<file path="src/rtl/mem_pkg.sv">
// Shared types and defaults for the two-port memory arbiter.
package mem_pkg;

    localparam int DEPTH_DEF   = 16384;
    localparam int TIMEOUT_DEF = 15;

    typedef enum logic [1:0] {
        ST_IDLE  = 2'd0,
        ST_ISSUE = 2'd1,
        ST_WAIT  = 2'd2,
        ST_RESP  = 2'd3
    } state_e;

    typedef enum logic {
        GNT_IF = 1'b0,
        GNT_D  = 1'b1
    } owner_e;

endpackage

</file>
<file path="src/rtl/mem_arbiter_if.sv">
// Requester and memory-side signals of the arbiter; slave is the arbiter's view.
interface mem_arbiter_if;

    logic        if_req;
    logic [31:0] if_addr;
    logic        if_ack;
    logic [31:0] if_rdata;
    logic        if_err;

    logic        d_req;
    logic        d_we;
    logic [31:0] d_addr;
    logic [31:0] d_wdata;
    logic        d_ack;
    logic [31:0] d_rdata;
    logic        d_err;

    logic        mem_w_enable;
    logic        mem_r_enable;
    logic [31:0] mem_address;
    logic [31:0] mem_word_in;
    logic [31:0] mem_word_out;
    logic        mem_rdy;

    modport slave (
        input  if_req, if_addr, d_req, d_we, d_addr, d_wdata, mem_word_out, mem_rdy,
        output if_ack, if_rdata, if_err, d_ack, d_rdata, d_err,
        output mem_w_enable, mem_r_enable, mem_address, mem_word_in
    );

    modport master (
        output if_req, if_addr, d_req, d_we, d_addr, d_wdata, mem_word_out, mem_rdy,
        input  if_ack, if_rdata, if_err, d_ack, d_rdata, d_err,
        input  mem_w_enable, mem_r_enable, mem_address, mem_word_in
    );

endinterface

</file>
<file path="src/rtl/mem_arbiter_rr_arb2.sv">
// Two-way round-robin grant; bit 0 = fetch, bit 1 = data. The flag moves only when a grant is taken.
module rr_arb2
    import mem_pkg::*;
(
    input  logic       clk,
    input  logic       rst,
    input  logic [1:0] req_i,
    input  logic       take_i,
    output logic [1:0] gnt_o
);

    owner_e last_q, last_d;

    always_comb begin
        gnt_o  = 2'b00;
        last_d = last_q;
        case (req_i)
            2'b01:   gnt_o = 2'b01;
            2'b10:   gnt_o = 2'b10;
            2'b11:   gnt_o = (last_q == GNT_IF) ? 2'b10 : 2'b01;
            default: gnt_o = 2'b00;
        endcase
        if (take_i && gnt_o[1]) begin
            last_d = GNT_D;
        end else if (take_i && gnt_o[0]) begin
            last_d = GNT_IF;
        end
    end

    always_ff @(posedge clk or posedge rst) begin
        if (rst) begin
            last_q <= GNT_IF;
        end else begin
            last_q <= last_d;
        end
    end

endmodule

</file>
<file path="src/rtl/mem_arbiter.sv">
// Arbitrates a fetch port and a data port onto one single-access memory.
//   state | meaning
//   IDLE  | wait for a request, grant and latch it
//   ISSUE | one-cycle enable pulse toward memory
//   WAIT  | wait for mem_rdy or timeout
//   RESP  | one-cycle ack to the granted requester
module mem_arbiter
    import mem_pkg::*;
#(
    parameter int DEPTH   = DEPTH_DEF,
    parameter int TIMEOUT = TIMEOUT_DEF
) (
    input logic         clk,
    input logic         rst,
    mem_arbiter_if.slave bus
);

    localparam int CW = $clog2(TIMEOUT + 1);

    state_e         state_q, state_d;
    owner_e         owner_q, owner_d;
    logic           we_q, we_d;
    logic           err_q, err_d;
    logic [31:0]    addr_q, addr_d;
    logic [31:0]    wdata_q, wdata_d;
    logic [31:0]    if_rdata_q, if_rdata_d;
    logic [31:0]    d_rdata_q, d_rdata_d;
    logic [CW-1:0]  cnt_q, cnt_d, cnt_inc;
    logic [1:0]     gnt;
    logic           take;
    logic [31:0]    sel_addr;

    rr_arb2 u_rr_arb2 (
        .clk    (clk),
        .rst    (rst),
        .req_i  ({bus.d_req, bus.if_req}),
        .take_i (take),
        .gnt_o  (gnt)
    );

    assign sel_addr = gnt[1] ? bus.d_addr : bus.if_addr;
    assign cnt_inc  = (cnt_q == CW'(TIMEOUT)) ? cnt_q : cnt_q + CW'(1);

    always_comb begin
        state_d          = state_q;
        owner_d          = owner_q;
        we_d             = we_q;
        err_d            = err_q;
        addr_d           = addr_q;
        wdata_d          = wdata_q;
        if_rdata_d       = if_rdata_q;
        d_rdata_d        = d_rdata_q;
        cnt_d            = cnt_q;
        take             = 1'b0;
        bus.mem_w_enable = 1'b0;
        bus.mem_r_enable = 1'b0;
        case (state_q)
            ST_IDLE: begin
                if (gnt != 2'b00) begin
                    take    = 1'b1;
                    owner_d = gnt[1] ? GNT_D : GNT_IF;
                    we_d    = gnt[1] & bus.d_we;
                    addr_d  = sel_addr;
                    wdata_d = gnt[1] ? bus.d_wdata : 32'd0;
                    cnt_d   = '0;
                    // Out-of-range addresses are answered without touching memory.
                    if (sel_addr >= 32'(DEPTH)) begin
                        err_d   = 1'b1;
                        state_d = ST_RESP;
                    end else begin
                        err_d   = 1'b0;
                        state_d = ST_ISSUE;
                    end
                end
            end
            ST_ISSUE: begin
                bus.mem_w_enable = we_q;
                bus.mem_r_enable = ~we_q;
                cnt_d            = '0;
                state_d          = ST_WAIT;
            end
            ST_WAIT: begin
                cnt_d = cnt_inc;
                if (bus.mem_rdy) begin
                    err_d   = 1'b0;
                    state_d = ST_RESP;
                    if (!we_q && owner_q == GNT_IF) if_rdata_d = bus.mem_word_out;
                    if (!we_q && owner_q == GNT_D)  d_rdata_d  = bus.mem_word_out;
                end else if (cnt_inc == CW'(TIMEOUT)) begin
                    err_d   = 1'b1;
                    state_d = ST_RESP;
                end
            end
            ST_RESP: begin
                state_d = ST_IDLE;
            end
            default: state_d = ST_IDLE;
        endcase
    end

    always_ff @(posedge clk or posedge rst) begin
        if (rst) begin
            state_q    <= ST_IDLE;
            owner_q    <= GNT_IF;
            we_q       <= 1'b0;
            err_q      <= 1'b0;
            addr_q     <= '0;
            wdata_q    <= '0;
            if_rdata_q <= '0;
            d_rdata_q  <= '0;
            cnt_q      <= '0;
        end else begin
            state_q    <= state_d;
            owner_q    <= owner_d;
            we_q       <= we_d;
            err_q      <= err_d;
            addr_q     <= addr_d;
            wdata_q    <= wdata_d;
            if_rdata_q <= if_rdata_d;
            d_rdata_q  <= d_rdata_d;
            cnt_q      <= cnt_d;
        end
    end

    assign bus.if_ack      = (state_q == ST_RESP) && (owner_q == GNT_IF);
    assign bus.d_ack       = (state_q == ST_RESP) && (owner_q == GNT_D);
    assign bus.if_err      = bus.if_ack & err_q;
    assign bus.d_err       = bus.d_ack & err_q;
    assign bus.if_rdata    = if_rdata_q;
    assign bus.d_rdata     = d_rdata_q;
    assign bus.mem_address = addr_q;
    assign bus.mem_word_in = wdata_q;

endmodule

</file>
<file path="src/flat_wrapper.sv">
// flat-port wrapper written by rule: the top's interface ports become plain ports
module mem_arbiter_flat import mem_pkg::*;
#(
    parameter int DEPTH   = DEPTH_DEF,
    parameter int TIMEOUT = TIMEOUT_DEF
)
  (clk, rst, bus_if_req, bus_if_addr, bus_d_req, bus_d_we, bus_d_addr, bus_d_wdata, bus_mem_word_out, bus_mem_rdy, bus_if_ack, bus_if_rdata, bus_if_err, bus_d_ack, bus_d_rdata, bus_d_err, bus_mem_w_enable, bus_mem_r_enable, bus_mem_address, bus_mem_word_in);
  mem_arbiter_if bus_i ();
  input logic clk;
  input logic rst;
  input wire logic [$bits(bus_i.if_req)-1:0] bus_if_req;
  input wire logic [$bits(bus_i.if_addr)-1:0] bus_if_addr;
  input wire logic [$bits(bus_i.d_req)-1:0] bus_d_req;
  input wire logic [$bits(bus_i.d_we)-1:0] bus_d_we;
  input wire logic [$bits(bus_i.d_addr)-1:0] bus_d_addr;
  input wire logic [$bits(bus_i.d_wdata)-1:0] bus_d_wdata;
  input wire logic [$bits(bus_i.mem_word_out)-1:0] bus_mem_word_out;
  input wire logic [$bits(bus_i.mem_rdy)-1:0] bus_mem_rdy;
  output wire logic [$bits(bus_i.if_ack)-1:0] bus_if_ack;
  output wire logic [$bits(bus_i.if_rdata)-1:0] bus_if_rdata;
  output wire logic [$bits(bus_i.if_err)-1:0] bus_if_err;
  output wire logic [$bits(bus_i.d_ack)-1:0] bus_d_ack;
  output wire logic [$bits(bus_i.d_rdata)-1:0] bus_d_rdata;
  output wire logic [$bits(bus_i.d_err)-1:0] bus_d_err;
  output wire logic [$bits(bus_i.mem_w_enable)-1:0] bus_mem_w_enable;
  output wire logic [$bits(bus_i.mem_r_enable)-1:0] bus_mem_r_enable;
  output wire logic [$bits(bus_i.mem_address)-1:0] bus_mem_address;
  output wire logic [$bits(bus_i.mem_word_in)-1:0] bus_mem_word_in;
  assign bus_i.if_req = bus_if_req;
  assign bus_i.if_addr = bus_if_addr;
  assign bus_i.d_req = bus_d_req;
  assign bus_i.d_we = bus_d_we;
  assign bus_i.d_addr = bus_d_addr;
  assign bus_i.d_wdata = bus_d_wdata;
  assign bus_i.mem_word_out = bus_mem_word_out;
  assign bus_i.mem_rdy = bus_mem_rdy;
  assign bus_if_ack = bus_i.if_ack;
  assign bus_if_rdata = bus_i.if_rdata;
  assign bus_if_err = bus_i.if_err;
  assign bus_d_ack = bus_i.d_ack;
  assign bus_d_rdata = bus_i.d_rdata;
  assign bus_d_err = bus_i.d_err;
  assign bus_mem_w_enable = bus_i.mem_w_enable;
  assign bus_mem_r_enable = bus_i.mem_r_enable;
  assign bus_mem_address = bus_i.mem_address;
  assign bus_mem_word_in = bus_i.mem_word_in;
  mem_arbiter #(.DEPTH(DEPTH), .TIMEOUT(TIMEOUT)) u_core (.clk(clk), .rst(rst), .bus(bus_i));
endmodule
</file>
<file path="config.mk">
export PLATFORM = ihp-sg13g2
export DESIGN_NAME = mem_arbiter_flat
export DESIGN_NICKNAME = d
export VERILOG_FILES = /design/src/rtl/mem_pkg.sv /design/src/rtl/mem_arbiter_if.sv /design/src/rtl/mem_arbiter_rr_arb2.sv /design/src/rtl/mem_arbiter.sv /design/src/flat_wrapper.sv
export SDC_FILE = /design/constraint.sdc
export NUM_CORES = 1
export LEC_CHECK = 0
export BUFFER_PORTS_ARGS = -buffer_cell sg13g2_buf_4
export CORE_ASPECT_RATIO = 1.2
export CORE_MARGIN = 20
export CORE_UTILIZATION = 45
export DETAILED_ROUTE_END_ITERATION = 8
export PLACE_DENSITY = 0.76
export SLEW_MARGIN = 5
export SYNTH_ARGS = -nofsm -noshare
export SYNTH_HDL_FRONTEND = slang
export SYNTH_HIERARCHICAL = 1
export SYNTH_SLANG_ARGS = --single-unit
</file>
<file path="constraint.sdc">
create_clock -name clk -period 2.9 [get_ports clk]
set_input_delay 0 -clock clk [delete_from_list [all_inputs] [get_ports clk]]
set_output_delay 0 -clock clk [all_outputs]
set_load 0.02 [all_outputs]
</file>
======== Yosys cells after proc, flatten, opt, wreduce, memory -nomap -nowiden ========
Index checks and enable logic that the tools add are counted.
storage, ports and cells
  flip-flop bits (word level) ............. 138
  bits of input ports ..................... 134
  output and inout port bits .............. 134
  word-level logic and storage cells ...... 69
operators by class
  add/sub/neg operators ................... 1
  $lt $le $gt $ge ......................... 1
  eq/ne operators ......................... 10
  multiplexer cells ....................... 24
  bitwise logic cells ..................... 5
  reduce and logical (&&, ||, !) cells .... 18
operators with widths
  operator                count
  $mux W32                2
  $ge A32 B15 Y1 const B  1
  $pmux W4 S3             1
  $mux W1                 11
  $mux W2                 5
  $reduce_and A3 Y1       3
  $eq A2 B2 Y1 const B    4
  $eq A4 B4 Y1 const B    2
  $mux W4                 2
  $pmux W2 S4             1
  $logic_and A1 B1 Y1     6
  $pmux W2 S3             1
  $reduce_and A2 Y1       3
  $reduce_bool A2 Y1      3
  $add A4 B1 Y4 const B   1
  $eq A2 B1 Y1 const B    2
  $and A1 B1 Y1           3
  $ne A3 B2 Y1 const B    1
  $reduce_bool A3 Y1      1
  $logic_not A2 Y1        1
  $ne A2 B1 Y1 const B    1
  $not A1 Y1              2
  $pmux W1 S2             1
  $logic_not A1 Y1        1

======== Longest topological paths before layout ========
Gate-level depths: netlist (run 1).
  word-level depth ........................ 8
  mapped depth ............................ 11
  depth with buffers taken out ............ 7

======== Modules after synthesis ========
Netlist (run 1), hierarchy kept.
by module, submodules not included
  module       times used  cells an instance  area each (um^2)
  mem_arbiter  1           497                10,576.6
  rr_arb2      1           9                  114.3

======== Worst setup path after synthesis (run 1) ========
OpenSTA, ideal clock, no wires.
  kind .................................... reg2reg
  from .................................... register u_core.u_rr_arb2.last_q
  to ...................................... register u_core.u_rr_arb2.last_q
  library setup time ...................... 0.121 ns
  arrival time ............................ 1.033 ns
  slack ................................... 1.746 ns
  cell stages (with the launch flop) ...... 11
  path buffers ............................ 4
  clock period less this slack ............ 1.154 ns
  cell sequence ........................... dfrbpq_1 a21oi_1 buf_8 nor2_2 nand2b_1 buf_2 buf_2 buf_4 inv_1 nand3_1 nor2b_1
between the ends
  longest elaborated chain between the ends .. 7
  elaborated cells between the ends (all ways) .. 9
RTL lines
  what                                                  line                                                  RTL
  start, declared                                       mem_arbiter_rr_arb2.sv:12                             owner_e last_q, last_d;
  start signal, assigned                                mem_arbiter_rr_arb2.sv:34                             last_q <= last_d;
  $mux W2 *                                             mem_arbiter_rr_arb2.sv:20                             2'b11: gnt_o = (last_q == GNT_IF) ? 2'b10 : 2'b01;
  $pmux W2 S3 *                                         mem_arbiter_rr_arb2.sv:17                             case (req_i)
  net u_core.gnt[1]                                     mem_arbiter.sv:29                                     logic [1:0] gnt;
  $reduce_bool A2 Y1 *                                  mem_arbiter.sv:59                                     if (gnt != 2'b00) begin
  $mux W1 *                                             mem_arbiter.sv:59
  $mux W1 *                                             mem_arbiter.sv:57                                     case (state_q)
  net u_core.take                                       mem_arbiter.sv:30                                     logic take;
  $logic_and A1 B1 Y1 (on tied branches)                mem_arbiter_rr_arb2.sv:23, mem_arbiter_rr_arb2.sv:25
  $mux W1 / $reduce_bool A2 Y1 (equally long branches)  n/a
The timed path passes the listed nets; every way through them passes the cells marked *.
A chain may end at the register's enable or synchronous reset.

======== Final worst setup path (run 1) ========
  from .................................... register u_core.u_rr_arb2.last_q
  to ...................................... register u_core.addr_q[15] (netlist: u_core/bus.mem_address[15])
between the ends
  longest elaborated chain between the ends .. 4
  elaborated cells between the ends (all ways) .. 5
RTL lines
  what                                line                       RTL
  $mux W2 *                           mem_arbiter_rr_arb2.sv:20
  $pmux W2 S3 *                       mem_arbiter_rr_arb2.sv:17
  net u_core.gnt[1]                   mem_arbiter.sv:29
  $reduce_bool A2 Y1                  mem_arbiter.sv:59
  $reduce_and A2 Y1 (no source line)  n/a
  end signal, assigned                mem_arbiter.sv:117         addr_q <= addr_d;
  end, declared                       mem_arbiter.sv:24          logic [31:0] addr_q, addr_d;
Marked as above.

==> metrics.yaml, run 1 <==
p_switching_uw: 2500
drv_fanout: 1
ant_nets: 0
syn_to_final_growth_pct: 71.7
vias: 6157
wl_metal2_um: 19400
cts_resized: 0
most-common-layout-cells: "267 x buf_4, 138 x dfrbpq_1, 135 x dlygate4sd3_1"
cts_max_path_buffers: 3
num_antenna_cells: 0
grt-ovfl-total: 0
grt_pass1_wl_um: 53100
status: "finished, violations left"
wl_um: 35900
gp_congestion: 0.632
drc: 0
violations: "fanout limit"
yosys_warnings: 5
arrival_ps: 2140
nFillCells: 695
fin_crit_ps: 1910
drt-initial-drc-count: 487
worstMarginPinSlew_ps: 508
nets: 1121
cts-root-buf: "buf_8"
path_clk_slew_ps: 30
dp_slack_ps: 1320
dr.pass1.iters: 5
io_buffers: 267
wl_metal3_um: 13900
worst_slack_ps: 995
io_pins: 268
ys_types: 28
htreeDepth: 5
p_int_uw: 6950
die_w_um: 181
slew_violations: 0
p_clk_share_pct: 25.0
synth.avg_cell_area_um2: 21.1
ir_worst_vdd_mv: 3.85
grt_max_degree: 17
place_area_mm2: 0.0146
syn_inst: 506
cts_tree: "built"
drive_gt1_share_pct: 32.6
rsz0062_at_grt: "false"
critical_path.endpoint_type: "register"
wl_metal4_um: 2590
syn_area_mm2: 0.0107
yosysSeqAreaShare_pct: 63.2
slew_headroom_pct: 79.7
power_per_cell_area_mw_per_mm2: 515
cp-start-kind: "register"
syn_nets: 640
crit_type: "reg -> reg"
timing_hold_violations_final: 0
maxCapViolCount: 0
dieArea_mm2: 0.0377
via_per_inst: 6.19
synth-seq-cells: 138
setup_violations: 0
crit_fanout: 8
track_usage_pct: 12.7
clock_latency_ps: 370
design_area_mm2: 0.0184
wl_per_cell_um: 36.1
die_y_um: 209
tapCellCount: 0
switching_share_pct: 26.5
hold_path_class: "in -> reg"
setup_tns_ps: 0
start_util_pct: 46.9
cts_buffers: 49
combPwrFrac_pct: 30.5
fin_crit_sh_pct: 65.7
p_leak_uw: 0.520
clkSinkCount: 138
grt_pass1_vias: 6263
core-area_mm2: 0.0228
postCtsSetupBuffers: 0
std_cell_rows: 43
seqPwrFrac_pct: 44.5
hold_buffers: 135
required_ps: 3130
place_hpwl_um: 22600
mostFrequentLayoutCell: "buf_4"
finClkSkew_ps: 9.77
antenna_found_initial: 0
timing.fmax_ghz: 0.525
[critical path: stages, from the launching register on]
cell	delay (ps)
dfrbpq_1	200
a21oi_1	180
inv_2	150
buf_1	170
buf_1	210
buf_1	220
a21oi_1	140
dlygate4sd3_1	420
o21ai_1	90
[Yosys cell counts]
cell	count	share of area (%)
buf_16	2	0.85
inv_2	1	0.068
mux2_2	2	0.37
nand4_1	1	0.10
mux2_1	62	11
a221oi_1	1	0.14
nand2_2	1	0.10
a21oi_1	43	3.6
nor2_1	7	0.48
nand2b_1	6	0.51
nor2_2	1	0.10
nor4_2	1	0.20
nand2_1	35	2.4
buf_2	5	0.42
buf_4	4	0.54
a21o_1	2	0.24
buf_1	16	1.1
o21ai_1	38	3.2
nor2b_1	2	0.17
nor4_1	9	0.92
dfrbpq_1	138	63
nand3_1	3	0.25
buf_8	4	0.88
nor3_1	4	0.34
inv_1	43	2.2
a22oi_1	35	3.6
and2_1	39	3.3
inv_8	1	0.17
[power groups by stage]
stage | Clock, uW | Sequential, uW | Combinational [uW]
finish | 2360 | 4200 | 2890
global route | 2470 | 4270 | 3050
CTS | 2350 | 4170 | 2800
detailed placement | 0 | 4170 | 2580
global placement | 0 | 4150 | 2520
floorplan | 0 | 4510 | 902
[cells by family after synthesis]
group / Yosys count / share of synthesized area [%]
flip-flops: 138 / 63.2
buffers and inverters: 76 / 6.21
AND/OR/NAND/NOR: 109 / 8.86
AO/OA/AOI/OAI: 119 / 10.8
multiplexers: 64 / 10.9
[metrics by stage]
step                std cells  util (%)  hold slack (ps)  power (uW)
finish                    995      80.6             52.2        9450
floorplan                 506         -              111        5410
global route              995      80.6             56.6        9780
detailed placement        801      64.1              181        6760
global placement          801      64.1              176        6680
CTS                       995      80.6             34.8        9320
[flip-flops by register name, summed over array words and instances (netlist names)]
| register | cells |
|---|---|
| u_core/err_q | 1 |
| u_core/u_rr_arb2/last_q | 1 |
| u_core/we_q | 1 |
| u_core/bus.mem_address | 32 |
| u_core/owner_q | 1 |
| u_core/bus.mem_word_in | 32 |
| u_core/bus.if_rdata | 32 |
| u_core/bus.d_rdata | 32 |
| u_core/state_q | 2 |
| u_core/cnt_q | 4 |
[final cells by class]
class / instances / area [um2] / share of cell area (%)
Sequential cell: 138 / 6760 / 36.8
Timing Repair Buffer: 461 / 6510 / 35.5
Multi-Input combinational cell: 292 / 3270 / 17.8
Clock buffer: 49 / 1500 / 8.19
Inverter: 45 / 259 / 1.41
Clock inverter: 10 / 54.4 / 0.297
[final timing paths]
kind                                                  from                         end  slack, ps  depth (start not counted)
worst max-delay path               u_core/u_rr_arb2/last_q  u_core/bus.mem_address[15]        990                          8
worst min-delay path                            bus_if_req           u_core/state_q[1]         50                          5
worst max register to register     u_core/u_rr_arb2/last_q  u_core/bus.mem_address[15]        990                          8
worst min register to register  u_core/bus.mem_address[24]  u_core/bus.mem_address[24]        290                          2
max in group asynchronous                              rst     u_core/bus.if_rdata[19]       1560                          7
min in group asynchronous                              rst     u_core/u_rr_arb2/last_q        240                          3
[routing by layer]
metal / share of wire [%] / vias to the layer above / track usage, %
Metal3: 39 / 348 / 17.1
Metal4: 7.2 / 6 / 1.45
Metal5: 0.072 / - / 0
Metal1: - / 2823 / -
Metal2: 54 / 2980 / 34.6
Note: power is estimated with default switching activity, not from simulation.
==> inputs of run 2 (changes only) <==
Settings changed: ABC_AREA set to 1, PLACE_DENSITY 0.76 to 0.78.
Clock period 2.9 ns to 1.6 ns, I/O delays scaled along.
==> run 2 against run 1 <==
The run still ends with fanout limit unresolved. Via count grew 7.7%. Design area grew 2.3%. Critical path type unchanged. Global-route usage down 0.49 points. First-iteration DRC count grew 7.0%. Clock skew fell by 0.76 ps. Non-clock buffer count is 14 higher. Cell count is 15% higher. Worst hold slack better by 52 ps. Clock-buffer cell count is the same.
==> metrics.yaml, run 2 <==
mostFrequentLayoutCell: "buf_4"
syn_area_mm2: 0.0111
setup_tns_ps: 0
crit_fanout: 8
nets: 1273
tapCellCount: 0
syn_to_final_growth_pct: 68.9
track_usage_pct: 12.2
cts_buffers: 49
regArea_mm2: 0.00676
drt-initial-drc-count: 521
drc: 0
num_antenna_cells: 0
cts_max_path_buffers: 3
ant_nets: 0
maxCapViolCount: 0
ir_worst_vdd_mv: 18.3
via_per_inst: 5.78
gp_congestion: 0.636
arrival_ps: 1780
fin_crit_sh_pct: 95.9
core-area_mm2: 0.0238
cp-start-kind: "register"
status: "finished, violations left"
fin_crit_ps: 1530
cts_tree: "built"
wl_um: 36300
die_w_um: 184
finClkSkew_ps: 9.01
wl_per_cell_um: 31.7
syn_inst: 646
crit_buf_inv: 3
dr.pass1.iters: 5
cts-root-buf: "buf_8"
yosysSeqAreaShare_pct: 60.8
grt_pass1_vias: 6658
synthTopCellsByCount: "138 x dfrbpq_1, 138 x nand2_1, 119 x o21ai_1"
rsz0062_at_grt: "false"
synth-seq-cells: 138
synth_flop_cell: "dfrbpq_1"
slew_headroom_pct: 88.0
violations: "fanout limit"
setup_violations: 0
synth_top_area_cell: "dfrbpq_1"
htreeDepth: 5
grt_pass1_wl_um: 52800
grt_max_degree: 17
io_pins: 268
dieArea_mm2: 0.0389
crit_type: "reg -> reg"
path_clk_slew_ps: 30
required_ps: 1840
slowest_stage: "dlygate4sd3_1"
drive_gt1_share_pct: 29.8
grt-ovfl-total: 0
synth_area_leaders: "dfrbpq_1 61%, o21ai_1 9.7%, nand2_1 9.0%"
crit_chain: "a21oi_1 > buf_1 > buf_1 > nor2_1 > a21oi_1 > dlygate4sd3_1 > mux2_1"
slowest_delay_ps: 400
most-common-layout-cells: "269 x buf_4, 138 x nand2_1, 138 x dfrbpq_1"
die_y_um: 212
antenna_found_initial: 0
power_per_cell_area_mw_per_mm2: 911
place_hpwl_um: 22600
vias: 6629
critical_path.endpoint_type: "register"
timing.fmax_ghz: 0.652
drv_fanout: 1
ys_types: 25
whs_ps: 104
cp_top_family: "buffers and inverters"
yosys_warnings: 5
p_leak_uw: 0.549
nFillCells: 803
start_util_pct: 46.7
multi_input_area_mm2: 0.00329
timing_hold_violations_final: 0
io_buffers: 267
worstMarginPinSlew_ps: 301
clkSinkCount: 138
clock_latency_ps: 370
slew_violations: 0
synth.avg_cell_area_um2: 17.2
hold_path_class: "in -> reg"
std_cell_rows: 44
syn_nets: 780
yosys.area.top_type_share_pct: 60.8
-- run 2: cells by family (layout without fill, tap and decap cells) --
family / Yosys count / in the layout / share of synthesized area, %
buf+inv: 129 / 630 / 9.69
mux: 14 / 14 / 2.28
compound gates: 148 / 148 / 12.2
flops: 138 / 138 / 60.8
simple gates: 217 / 217 / 15.1
-- run 2: report_power, final --
group | switching (uW) | internal, uW
registers | 687 | 6860
logic | 2770 | 2530
clock network | 1290 | 2980
total | 4750 | 12400
-- run 2: cell type report --
cell class | instances | share of cell area, %
Sequential cell | 138 | 36.0
Timing Repair Buffer | 475 | 35.3
Multi-Input combinational cell | 379 | 17.5
Clock buffer | 49 | 8.01
Inverter | 96 | 2.85
Clock inverter | 10 | 0.290
-- run 2: final timing paths --
check / startpoint / end / slack [ps] / cells past startpoint
setup / recovery: u_core/u_rr_arb2/last_q / u_core/bus.mem_address[21] / 70 / 7
hold / removal: bus_if_req / u_core/we_q / 100 / 5
setup reg to reg: u_core/u_rr_arb2/last_q / u_core/bus.mem_address[21] / 70 / 7
hold reg to reg: u_core/bus.mem_word_in[5] / u_core/bus.mem_word_in[5] / 290 / 2
max in group asynchronous: rst / u_core/bus.mem_word_in[18] / 630 / 6
min in group asynchronous: rst / u_core/u_rr_arb2/last_q / 230 / 3
-- run 2: timing repair --
action,4_1_cts,5_1_grt
setup endpoints to repair,0,10
setup buffers,0,3
gates resized for setup,0,5
hold endpoints to repair,133,0
hold buffers,134,0
-- run 2: layer usage --
metal	routed length (um)	track usage (%)
Metal2	19100	32.4
Metal3	15100	17.4
Metal4	2070	1.02
Metal5	5	0
-- run 2: tightest hold or removal path, cell delays in order --
cell	delay, ps
buf_4	80
a21oi_1	90
buf_1	150
nand3_1	70
o21ai_1	40
-- run 2: per-stage QoR --
step / instances / utilization (%) / setup WS [ps] / instance area, um2 / total power, uW
final: 1147 / 78.9 / 65.2 / 18800 / 17100
after CTS: 1144 / 78.8 / 27.3 / 18700 / 16900
after detailed placement: 951 / 63.0 / 267 / 15000 / 12200
after global routing: 1147 / 78.9 / 16.6 / 18800 / 17700
after floorplan: 646 / - / 196 / 11100 / 9720
after global placement: 951 / 63.0 / 310 / 15000 / 12100
==> inputs of run 3 (changes only) <==
Settings changed: CORE_MARGIN 20 to 22.
==> run 3 against run 2 <==
The run still ends with fanout limit unresolved. Critical path depth grew 3. Combinational power decreased by 2%. Sequential power hardly changed. Clock skew up 1.9 ps. Wire length down 6.5%. Sequential cell count did not move. Critical endpoint is now u_core/u_rr_arb2/last_q.
==> metrics.yaml, run 3 (synthesized netlist as in run 2, its figures left out) <==
num_antenna_cells: 0
worst_slack_ps: 25.9
p_leak_uw: 0.578
path_clk_slew_ps: 30
timing_hold_violations_final: 0
cts_tree: "built"
power_uw: 17000
slew_headroom_pct: 89.4
p_int_uw: 12400
crit_fanout: 7
grt_pass1_vias: 6459
timing.fmax_ghz: 0.635
p_switching_uw: 4600
die_w_um: 188
status: "finished, violations left"
switching_share_pct: 27.1
wl_um: 34000
drive_gt1_share_pct: 29.9
dr.pass1.iters: 5
wl_per_cell_um: 29.5
via_per_inst: 5.62
hold_path_class: "in -> reg"
track_usage_pct: 11.1
cts-root-buf: "buf_8"
place_area_mm2: 0.0151
tapCellCount: 0
dp_slack_ps: 258
vias: 6473
ant_nets: 0
drc: 0
setup_violations: 0
ir_worst_vdd_mv: 16.4
io_pins: 268
dieArea_mm2: 0.0405
p_clk_share_pct: 25.1
worstMarginPinSlew_ps: 266
die_y_um: 216
violations: "fanout limit"
nFillCells: 851
cts_buffers: 49
design_area_mm2: 0.0188
slew_violations: 0
finClkSkew_ps: 11.0
gp_congestion: 0.597
setup_tns_ps: 0
io_buffers: 267
combPwrFrac_pct: 30.7
fin_util_pct: 77.4
nets: 1278
power_per_cell_area_mw_per_mm2: 902
required_ps: 1840
grt-ovfl-total: 0
reg2reg_slack_ps: 30
core-area_mm2: 0.0243
cp-start-kind: "register"
drv_fanout: 1
start_util_pct: 45.7
most-common-layout-cells: "269 x buf_4, 138 x nand2_1, 138 x dfrbpq_1"
regArea_mm2: 0.00676
htreeDepth: 5
cts_max_path_buffers: 3
maxCapViolCount: 0
drt-initial-drc-count: 483
seqPwrFrac_pct: 44.2
clkSinkCount: 138
multi_input_area_mm2: 0.00328
fin_crit_ps: 1570
place_hpwl_um: 22500
grt_pass1_wl_um: 50500
arrival_ps: 1810
grt_max_degree: 17
antenna_found_initial: 0
clock_latency_ps: 370
fin_crit_sh_pct: 98.4
std_cell_rows: 45
syn_to_final_growth_pct: 69.2
mostFrequentLayoutCell: "buf_4"
crit_type: "reg -> reg"
critical_path.endpoint_type: "register"
==> run 3: cell types whose count changed in the layout (fill, tap and decap cells not counted), sizes merged <==
cell         previous run  this run
buf                   390       396
dlygate4sd3           134       133
==> run 3: what timing repair did <==
action,CTS,global route
endpoints found under the hold margin,133,0
setup buffers,0,3
resized for setup,0,6
endpoints found under the setup margin,0,14
hold buffers,133,0
==> run 3: metal layers <==
layer,GRT usage (%),up-vias,routed length [um],part of all wire (%)
Metal4,0.306,0,1580,4.7
Metal1,-,3157,-,-
Metal3,15.5,244,13700,40
Metal2,30.4,3072,18700,55
Metal5,0,-,0,0
==> run 3: cell type report <==
| cell class | count | area share (%) |
|---|---|---|
| Sequential cell | 138 | 35.9 |
| Timing Repair Buffer | 480 | 35.5 |
| Multi-Input combinational cell | 379 | 17.4 |
| Clock buffer | 49 | 7.99 |
| Inverter | 96 | 2.84 |
| Clock inverter | 10 | 0.289 |
==> run 3: worst paths after layout <==
path / start / end / cells past startpoint
min in group asynchronous: rst / u_core/u_rr_arb2/last_q / 3
setup / recovery: u_core/u_rr_arb2/last_q / u_core/u_rr_arb2/last_q / 10
max in group asynchronous: rst / u_core/bus.if_rdata[10] / 6
hold / removal: bus_d_addr[16] / u_core/state_q[1] / 8
setup reg to reg: u_core/u_rr_arb2/last_q / u_core/u_rr_arb2/last_q / 10
hold reg to reg: u_core/bus.mem_word_in[1] / u_core/bus.mem_word_in[1] / 2
==> run 3: worst max-delay path, cell delays in order, from the launching register on <==
cell           delay [ps]
dfrbpq_1              200
a21oi_1               130
inv_2                  50
buf_2                 110
a21oi_1               150
buf_4                 170
buf_2                 110
nand2_2                50
nand2_1                30
nand2_1                60
dlygate4sd3_1         380
==> run 3: power by group through the flow <==
stage                     registers (uW)  logic [uW]  clock network, uW
after detailed placement            7490        4770                  0
after global placement              7470        4660                  0
after global routing                7620        5570               4460
final                               7510        5200               4260
after CTS                           7480        5100               4260
after floorplan                     8160        1560                  0
==> run 3: through the flow <==
step | hold slack [ps] | std cells
floorplan | 101 | 646
global placement | 175 | 957
detailed placement | 179 | 957
CTS | 73.9 | 1149
global route | 116 | 1152
finish | 112 | 1152
